## src/rtl/wavetable_loader.sv

```systemverilog
// Host-driven write port for the wavetable RAM: synchronises the host strobe and
// issues one WE/WCLK write per strobe rising edge, auto-incrementing within a bank.
module wavetable_loader #(
    parameter int ADDRWIDTH = 8,
    parameter int DATAWIDTH = 16,
    parameter int BANKWIDTH = 2
) (
    input  logic                 clk,
    input  logic                 rst_n,
    input  logic                 EXT_WRITE_ENABLE,
    input  logic                 EXT_WRITE,
    input  logic [DATAWIDTH-1:0] EXT_WDATA,
    input  logic [BANKWIDTH-1:0] EXT_BANK,
    output logic [ADDRWIDTH-1:0] WADDR,
    output logic [BANKWIDTH-1:0] wbank,
    output logic [DATAWIDTH-1:0] WDATA,
    output logic                 WE,
    output logic                 WCLK,
    output logic                 BUSY,
    output logic                 DONE,
    output logic                 OVERRUN
);

    // state   | meaning
    // IDLE    | waiting for a synchronised strobe rise
    // SETUP   | WE high, address/bank/data settling ahead of WCLK
    // STROBE  | WCLK high, RAM captures on this rising edge
    // RECOVER | WE/WCLK low, address advances on exit
    typedef enum logic [1:0] {
        IDLE,
        SETUP,
        STROBE,
        RECOVER
    } state_t;

    state_t state;
    state_t state_next;

    logic s1;
    logic s2;
    logic s3;
    logic en_d;
    logic rise;
    logic en_rise;
    logic start;
    logic drop;
    logic we_next;
    logic wclk_next;

    assign rise    = s2 & ~s3;
    assign en_rise = EXT_WRITE_ENABLE & ~en_d;

    // An enable rise on the same edge clears DONE, so the write is allowed and lands at address 0.
    assign start = (state == IDLE) & rise & EXT_WRITE_ENABLE & (en_rise | ~DONE);
    assign drop  = rise & EXT_WRITE_ENABLE & ((state != IDLE) | (DONE & ~en_rise));

    always_comb begin
        state_next = state;
        we_next    = WE;
        wclk_next  = WCLK;
        case (state)
            IDLE: begin
                if (start) begin
                    state_next = SETUP;
                    we_next    = 1'b1;
                end
            end
            SETUP: begin
                state_next = STROBE;
                wclk_next  = 1'b1;
            end
            STROBE: begin
                state_next = RECOVER;
                wclk_next  = 1'b0;
                we_next    = 1'b0;
            end
            RECOVER: begin
                state_next = IDLE;
            end
            default: begin
                state_next = IDLE;
                wclk_next  = 1'b0;
                we_next    = 1'b0;
            end
        endcase
    end

    always_ff @(posedge clk) begin
        if (!rst_n) begin
            state <= IDLE;
            WE    <= 1'b0;
            WCLK  <= 1'b0;
            BUSY  <= 1'b0;
        end else begin
            state <= state_next;
            WE    <= we_next;
            WCLK  <= wclk_next;
            BUSY  <= (state_next != IDLE);
        end
    end

    always_ff @(posedge clk) begin
        if (!rst_n) begin
            s1   <= 1'b0;
            s2   <= 1'b0;
            s3   <= 1'b0;
            en_d <= 1'b0;
        end else begin
            s1   <= EXT_WRITE;
            s2   <= s1;
            s3   <= s2;
            en_d <= EXT_WRITE_ENABLE;
        end
    end

    always_ff @(posedge clk) begin
        if (!rst_n) begin
            WDATA <= '0;
        end else if (start) begin
            WDATA <= EXT_WDATA;
        end
    end

    always_ff @(posedge clk) begin
        if (!rst_n) begin
            WADDR <= '0;
            wbank <= '0;
            DONE  <= 1'b0;
        end else if (en_rise) begin
            WADDR <= '0;
            wbank <= EXT_BANK;
            DONE  <= 1'b0;
        end else if (state == RECOVER) begin
            WADDR <= WADDR + ADDRWIDTH'(1);
            if (&WADDR) begin
                DONE <= 1'b1;
            end
        end
    end

    // A dropped strobe coinciding with an enable rise still reports, so set wins over clear.
    always_ff @(posedge clk) begin
        if (!rst_n) begin
            OVERRUN <= 1'b0;
        end else if (drop) begin
            OVERRUN <= 1'b1;
        end else if (en_rise) begin
            OVERRUN <= 1'b0;
        end
    end

endmodule

```

## config.mk

```make
export PLATFORM = asap7
export DESIGN_NAME = wavetable_loader
export DESIGN_NICKNAME = d
export VERILOG_FILES = /design/src/rtl/wavetable_loader.sv
export SDC_FILE = /design/constraint.sdc
export NUM_CORES = 1
export LEC_CHECK = 0
export BUFFER_PORTS_ARGS = -buffer_cell BUFx2_ASAP7_75t_R
export CORE_ASPECT_RATIO = 1.4
export CORE_UTILIZATION = 53
export CORNER = BC
export CTS_CLUSTER_SIZE = 30
export DETAILED_ROUTE_END_ITERATION = 16
export PLACE_DENSITY = 0.78
export SYNTH_ARGS = -nofsm -noshare
export SYNTH_HDL_FRONTEND = slang
export SYNTH_SLANG_ARGS = --single-unit
```

## constraint.sdc

```tcl
# times in ps, capacitances in fF
create_clock -name clk -period 203 [get_ports clk]
set_clock_uncertainty 5 [all_clocks]
set_input_delay 10.15 -clock clk [delete_from_list [all_inputs] [get_ports clk]]
set_output_delay 10.15 -clock clk [all_outputs]
set_load 3 [all_outputs]
```

==> flow_summary.yaml, run 1 <==
logic_synthesis:
  ys_types: 32
  synth_nets: 209
  synth-compound-area-share: 0.2029
  yosys.area_share.simple: 0.2081
  synthFlopType: "DFFHQNx1"
  synth_xor_area_frac: 0.01268
  yosysWarnings: 1
  postSynthCellCount: 187
  ys_seq_elements: 37
  yosysSeqAreaShare: 0.4265
  syn-cell-area_um2: 25.30
  synth_comb_area_leader: "simple AND/OR/NAND/NOR gates"
  async_flop_share: 0
  avgSynthCellArea_um2: 0.1353
  synth_fa_ha_area_frac: 0.005187
min_path:
  min_from: "EXT_WDATA[10]"
  min_to: "WDATA[10]"
  whs_path_depth: 4
  min_path_type: "primary input to register"
sta:
  slew_viol_final: 0
  rsz0062_at_grt: "no"
  final.setup.tns_ps: 0
  max_freq_mhz: 5812
  setup_ws_ps: 30.95
  period_share: 0.8475
  final-setup-viol-count: 0
  fin_crit_ps: 172.0
  finalHoldViolations: 0
  max_slew_margin: 0.7201
  worst_pin_slew_ps: 89.56
layout:
  fill_cells: 224
  n_antenna_cell: 0
  drive_gt1_frac: 0.4176
  instances_no_fill: 319
  nets: 282
  area_growth_syn_to_layout_pct: 26.80
  fin_util: 0.7090
routing:
  wl_m3_um: 239
  wl_per_cell_um: 1.480
  viasPerCell: 5.765
  m2_length_um: 152
  routed_wl_um: 472
  route.m4.wl_um: 44
  dr.pass1.iters: 4
  final_antenna_net_count: 0
  drc: 0
  vias: 1839
  drtIter0Drc: 13
critical_path:
  r2r_end: "WDATA[8]"
  reg2reg_depth: 4
  reg2reg_slack_ps: 31
  startpoint_type: "register"
  critPathArrivalTime_ps: 192
  setup.worst_path.class: "register to register"
  crit_required_ps: 223
  cp-end-kind: "register"
  crit_fanout: 16
  r2r-start: "state[1]"
outcome:
  status: "finished, final reports clean"
clock_tree:
  clock_path_buffers: 2
  cts_max_level: 2
  numCtsBuffers: 5
  cts-root-buf: "BUFx2"
  post_cts_resized: 0
  path_clk_slew_ps: 25
  clock_latency_ps: 38
  clock_sinks: 37
  cts_tree: "done"
power_and_ir_drop:
  total_power_w: 0.0005137
  p_leak_nw: 17.44
  ir_worst_vdd_mv: 11.67
  p_per_area_nw_per_um2: 16020
place:
  dp.cells: 290
  dp_slack_ps: 36.35
  place_congestion: 0.4984
  io_buffers: 52
  place.detailed.hpwl_um: 331.6
job:
  maxCapViolations: 0
floorplan:
  die_w_um: 7.838
  io_pins: 53
  fp.dieH_um: 10.17
  coreArea_um2: 45.24
  initial_core_util: 0.5591
  rows: 29
  die_area_um2: 79.74
global_route:
  grt_pass1_wl_um: 784
  grt_overflow_total: 0
  grt_max_degree: 21
  grt.total_usage: 0.07772
  first_global_vias: 1897
## synthesized netlist by cell type, types with 2 or more instances
master / count / area [um^2]
AND2x2: 7 / 0.6124
AND3x1: 5 / 0.4374
AND4x1: 16 / 1.633
AO32x1: 2 / 0.2333
AO33x2: 2 / 0.2916
AOI221x1: 16 / 3.266
BUFx2: 7 / 0.5103
BUFx3: 2 / 0.1750
BUFx6f: 3 / 0.4374
DFFHQNx1: 37 / 10.79
INVx1: 52 / 2.274
NAND2x1: 7 / 0.6124
NOR2x1: 3 / 0.2624
NOR3x1: 4 / 0.6415
OA211x2: 3 / 0.3499
OAI21x1: 2 / 0.2333
OR3x1: 2 / 0.1750
OR4x1: 2 / 0.2041
OR5x1: 2 / 0.2333
## worst max-delay path, cell delays in order, from the launching register on
cell and delay [ps]:
DFFHQNx1 65, NAND2x2 11, OR5x1 33, BUFx3 26
AOI221x1 15
## layout make-up
class / instances / area [um^2] / share of cell area
inverter: 52 / 2.274 / 0.07091
timing repair buffer: 79 / 5.847 / 0.1823
clock buffer: 7 / 0.5540 / 0.01727
sequential: 37 / 10.79 / 0.3364
multi-input combinational: 85 / 10.85 / 0.3382
clock inverter: 1 / 0.07290 / 0.002273
tap: 58 / 1.691 / 0.05273
## metrics by stage
stage,hold slack (ps),instance area (um^2)
after detailed placement,19.07,29.92
after global routing,0.4813,32.08
final,1.064,32.08
after global placement,18.98,29.92
after floorplan,7.303,25.30
after CTS,0.03204,32.00
## logic make-up after synthesis
group | count (synthesis)
AO/OA/AOI/OAI | 30
AND/OR/NAND/NOR | 52
XOR/XNOR | 2
adder cells (fa/ha/maj) | 1
flip-flops | 37
buffers and inverters | 65
## layer usage
metal  part of all wire  vias up  global-route usage
M1                    -      773                   -
M2                 0.32      932              0.1382
M3                 0.51       98              0.1609
M4                0.093       36             0.03755
M5                0.074        0             0.04329
M6                    0        0                   0
M7                    0        -                   0
## power breakdown
group | switching (W) | internal (W)
combinational | 0.0000408 | 0.0000367
clock | 0.0000901 | 0.0000540
sequential | 0.00000752 | 0.000285
## placed cells by master (no fill, tap or decap), types with 2 or more instances in the layout
| cell type | Yosys | layout |
|---|---|---|
| BUFx2 | 7 | 79 |
| OR5x1 | 2 | 2 |
| OAI21x1 | 2 | 2 |
| OR4x1 | 2 | 2 |
| AND3x1 | 5 | 5 |
| INVx1 | 52 | 52 |
| OA211x2 | 3 | 3 |
| AO33x2 | 2 | 2 |
| NOR2x1 | 3 | 3 |
| BUFx3 | 2 | 6 |
| AND4x1 | 16 | 16 |
| AOI221x1 | 16 | 16 |
| NAND2x1 | 7 | 7 |
| OR3x1 | 2 | 2 |
| AO32x1 | 2 | 2 |
| AND2x2 | 7 | 7 |
| DFFHQNx1 | 37 | 37 |
| NOR3x1 | 4 | 4 |
## flip-flops by register name, indices dropped and copies added (netlist names)
signal and count:
en_d 1, WADDR 8, WCLK 1, s1 1
OVERRUN 1, state 2, s3 1, WE 1
s2 1, BUSY 1, DONE 1, WDATA 16
wbank 2
## what timing repair did
item / in CTS / in global routing
hold endpoints to repair: 22 / 1
hold buffers: 20 / 1
setup buffers: 0 / 0
## worst max path at each step
stage | cells past startpoint | slack [ps] | startpoint | end
2_1_floorplan | 6 | 45 | state[0] | WDATA[10]
3_3_place_gp | 3 | 38 | state[1] | DONE
3_5_place_dp | 3 | 36 | state[1] | DONE
4_1_cts | 4 | 31 | state[1] | WDATA[13]
5_1_grt | 4 | 25 | state[1] | WDATA[11]
6_report | 4 | 31 | state[1] | WDATA[8]
No activity file was read; power rests on OpenSTA's default activity.
==> inputs of run 2 (changes only) <==
==> constraint.sdc (replaced) <==
# times in ps, capacitances in fF
create_clock -name clk -period 170 [get_ports clk]
set_clock_uncertainty 5 [all_clocks]
set_input_delay 8.5 -clock clk [delete_from_list [all_inputs] [get_ports clk]]
set_output_delay 8.5 -clock clk [all_outputs]
set_load 3 [all_outputs]
==> run 2 against run 1 <==
Sequential share of layout area down 1.9 points. Final cell count up 4.1%. Largest cell class unchanged. Register-to-register slack worse by 18 ps. Design area up 5.9%.
==> flow_summary.yaml, run 2 (synthesis gave the netlist of run 1 again) <==
routing:
  wl_m3_um: 260
  drtIter0Drc: 45
  dr.pass1.iters: 2
  viasPerCell: 5.726
  route.m4.wl_um: 39
  wl_per_cell_um: 1.449
  drc: 0
  routed_wl_um: 481
  final_antenna_net_count: 0
  m2_length_um: 154
  vias: 1901
global_route:
  grt.total_usage: 0.07938
  busiest_layer: "M3"
  grt_overflow_total: 0
  grt_pass1_wl_um: 799
  grt_use_m4: 0.03702
  grt_use_m2: 0.1369
  grt_max_degree: 18
  m3_usage: 0.1793
  first_global_vias: 1932
layout:
  largest_reg_flops: 16
  layout_commonest_cell: "BUFx2"
  regArea_um2: 10.79
  reg_top3: "WDATA x16, WADDR x8"
  n_antenna_cell: 0
  fill_cells: 222
  nets: 295
  instances_no_fill: 332
  layout_common_cells: "82 x BUFx2, 52 x INVx1, 37 x DFFHQNx1"
  largest_register: "WDATA"
  area_growth_syn_to_layout_pct: 34.30
  drive_gt1_frac: 0.4453
  multiInputGateArea_um2: 10.85
sta:
  max_slew_margin: 0.8463
  worst_pin_slew_ps: 49.18
  fin_crit_ps: 157.2
  rsz0062_at_grt: "no"
  max_freq_mhz: 6362
  slew_viol_final: 0
  period_share: 0.9246
  final-setup-viol-count: 0
  finalHoldViolations: 0
  fin_hold_ws_ps: 7.238
  final.setup.tns_ps: 0
power_and_ir_drop:
  pwr-share-seq: 0.455
  comb_power_share: 0.134
  ir_worst_vdd_mv: 17.47
  switching_power_w: 0.0001755
  power_frac_clock: 0.410
  p_int_w: 0.0005881
  sw_frac_of_total: 0.2298
  p_per_area_nw_per_um2: 22480
  p_leak_nw: 19.72
min_path:
  min_from: "EXT_BANK[1]"
  min_to: "wbank[1]"
  min_path_type: "primary input to register"
  whs_path_depth: 4
clock_tree:
  path_clk_slew_ps: 28
  cts_hold_repair.buffers: 24
  clock_sinks: 37
  cts_max_level: 2
  clock_latency_ps: 39
  cts-root-buf: "BUFx2"
  post_cts.repair.setup_buffers: 0
  cts_tree: "done"
  clock_path_buffers: 2
  post_cts_resized: 0
  numCtsBuffers: 5
floorplan:
  io_pins: 53
  initial_core_util: 0.5591
  die_area_um2: 79.74
  rows: 29
  die_w_um: 7.838
  fp.dieH_um: 10.17
  coreArea_um2: 45.24
outcome:
  status: "finished, final reports clean"
critical_path:
  crit_fanout: 16
  critPathArrivalTime_ps: 178
  crit_required_ps: 191
  reg2reg_slack_ps: 13
  reg2reg_depth: 4
  r2r-start: "state[0]"
  setup.worst_path.class: "register to register"
  r2r_end: "WDATA[11]"
  cp-end-kind: "register"
  startpoint_type: "register"
place:
  place.detailed.hpwl_um: 349
  place_congestion: 0.5067
  dp.cells: 299
  io_buffers: 52
job:
  maxCapViolations: 0
-- run 2: cell type report --
type | instances | share of cell area
Tap cell | 58 | 0.04979
Clock buffer | 8 | 0.03734
Inverter | 52 | 0.06695
Sequential cell | 37 | 0.3176
Multi-Input combinational cell | 85 | 0.3193
Timing Repair Buffer | 92 | 0.2090
-- run 2: power groups by stage --
stage	combinational [W]	clock, W	sequential [W]
2_1_floorplan	0.0000628	0	0.000359
3_3_place_gp	0.0000897	0	0.000361
3_5_place_dp	0.0000901	0	0.000361
4_1_cts	0.000102	0.000314	0.000348
5_1_grt	0.000107	0.000325	0.000349
6_report	0.000103	0.000313	0.000348
-- run 2: how the worst max path moves through the flow --
stage                  start   endpoint  cells after the start
floorplan           state[0]  WDATA[10]                      6
global placement    state[0]       DONE                      3
detailed placement  state[0]       DONE                      3
CTS                 state[0]  WDATA[10]                      4
global route        state[0]  WDATA[10]                      4
finish              state[0]  WDATA[11]                      4
-- run 2: critical path, cell delays in order, from the launching register on --
cell	delay (ps)
DFFHQNx1	55
NAND2x2	11
OR5x1	36
BUFx6f	20
AOI221x1	14
-- run 2: stage by stage --
step | instance area (um^2) | worst slack (ps) | total power [W] | utilization
6_report | 33.97 | 12.81 | 0.0007635 | 0.7509
5_1_grt | 33.97 | 7.193 | 0.0007812 | 0.7509
4_1_cts | 33.90 | 13.36 | 0.0007635 | 0.7493
3_5_place_dp | 30.88 | 15.77 | 0.0004508 | 0.6826
3_3_place_gp | 30.88 | 17.29 | 0.0004505 | 0.6826
2_1_floorplan | 25.30 | 12.36 | 0.0004217 | -
-- run 2: metal layers --
| layer | part of all wire | vias up |
|---|---|---|
| M5 | 0.056 | 0 |
| M4 | 0.081 | 33 |
| M6 | 0 | 0 |
| M1 | - | 799 |
| M3 | 0.54 | 83 |
| M2 | 0.32 | 986 |
| M7 | 0 | - |
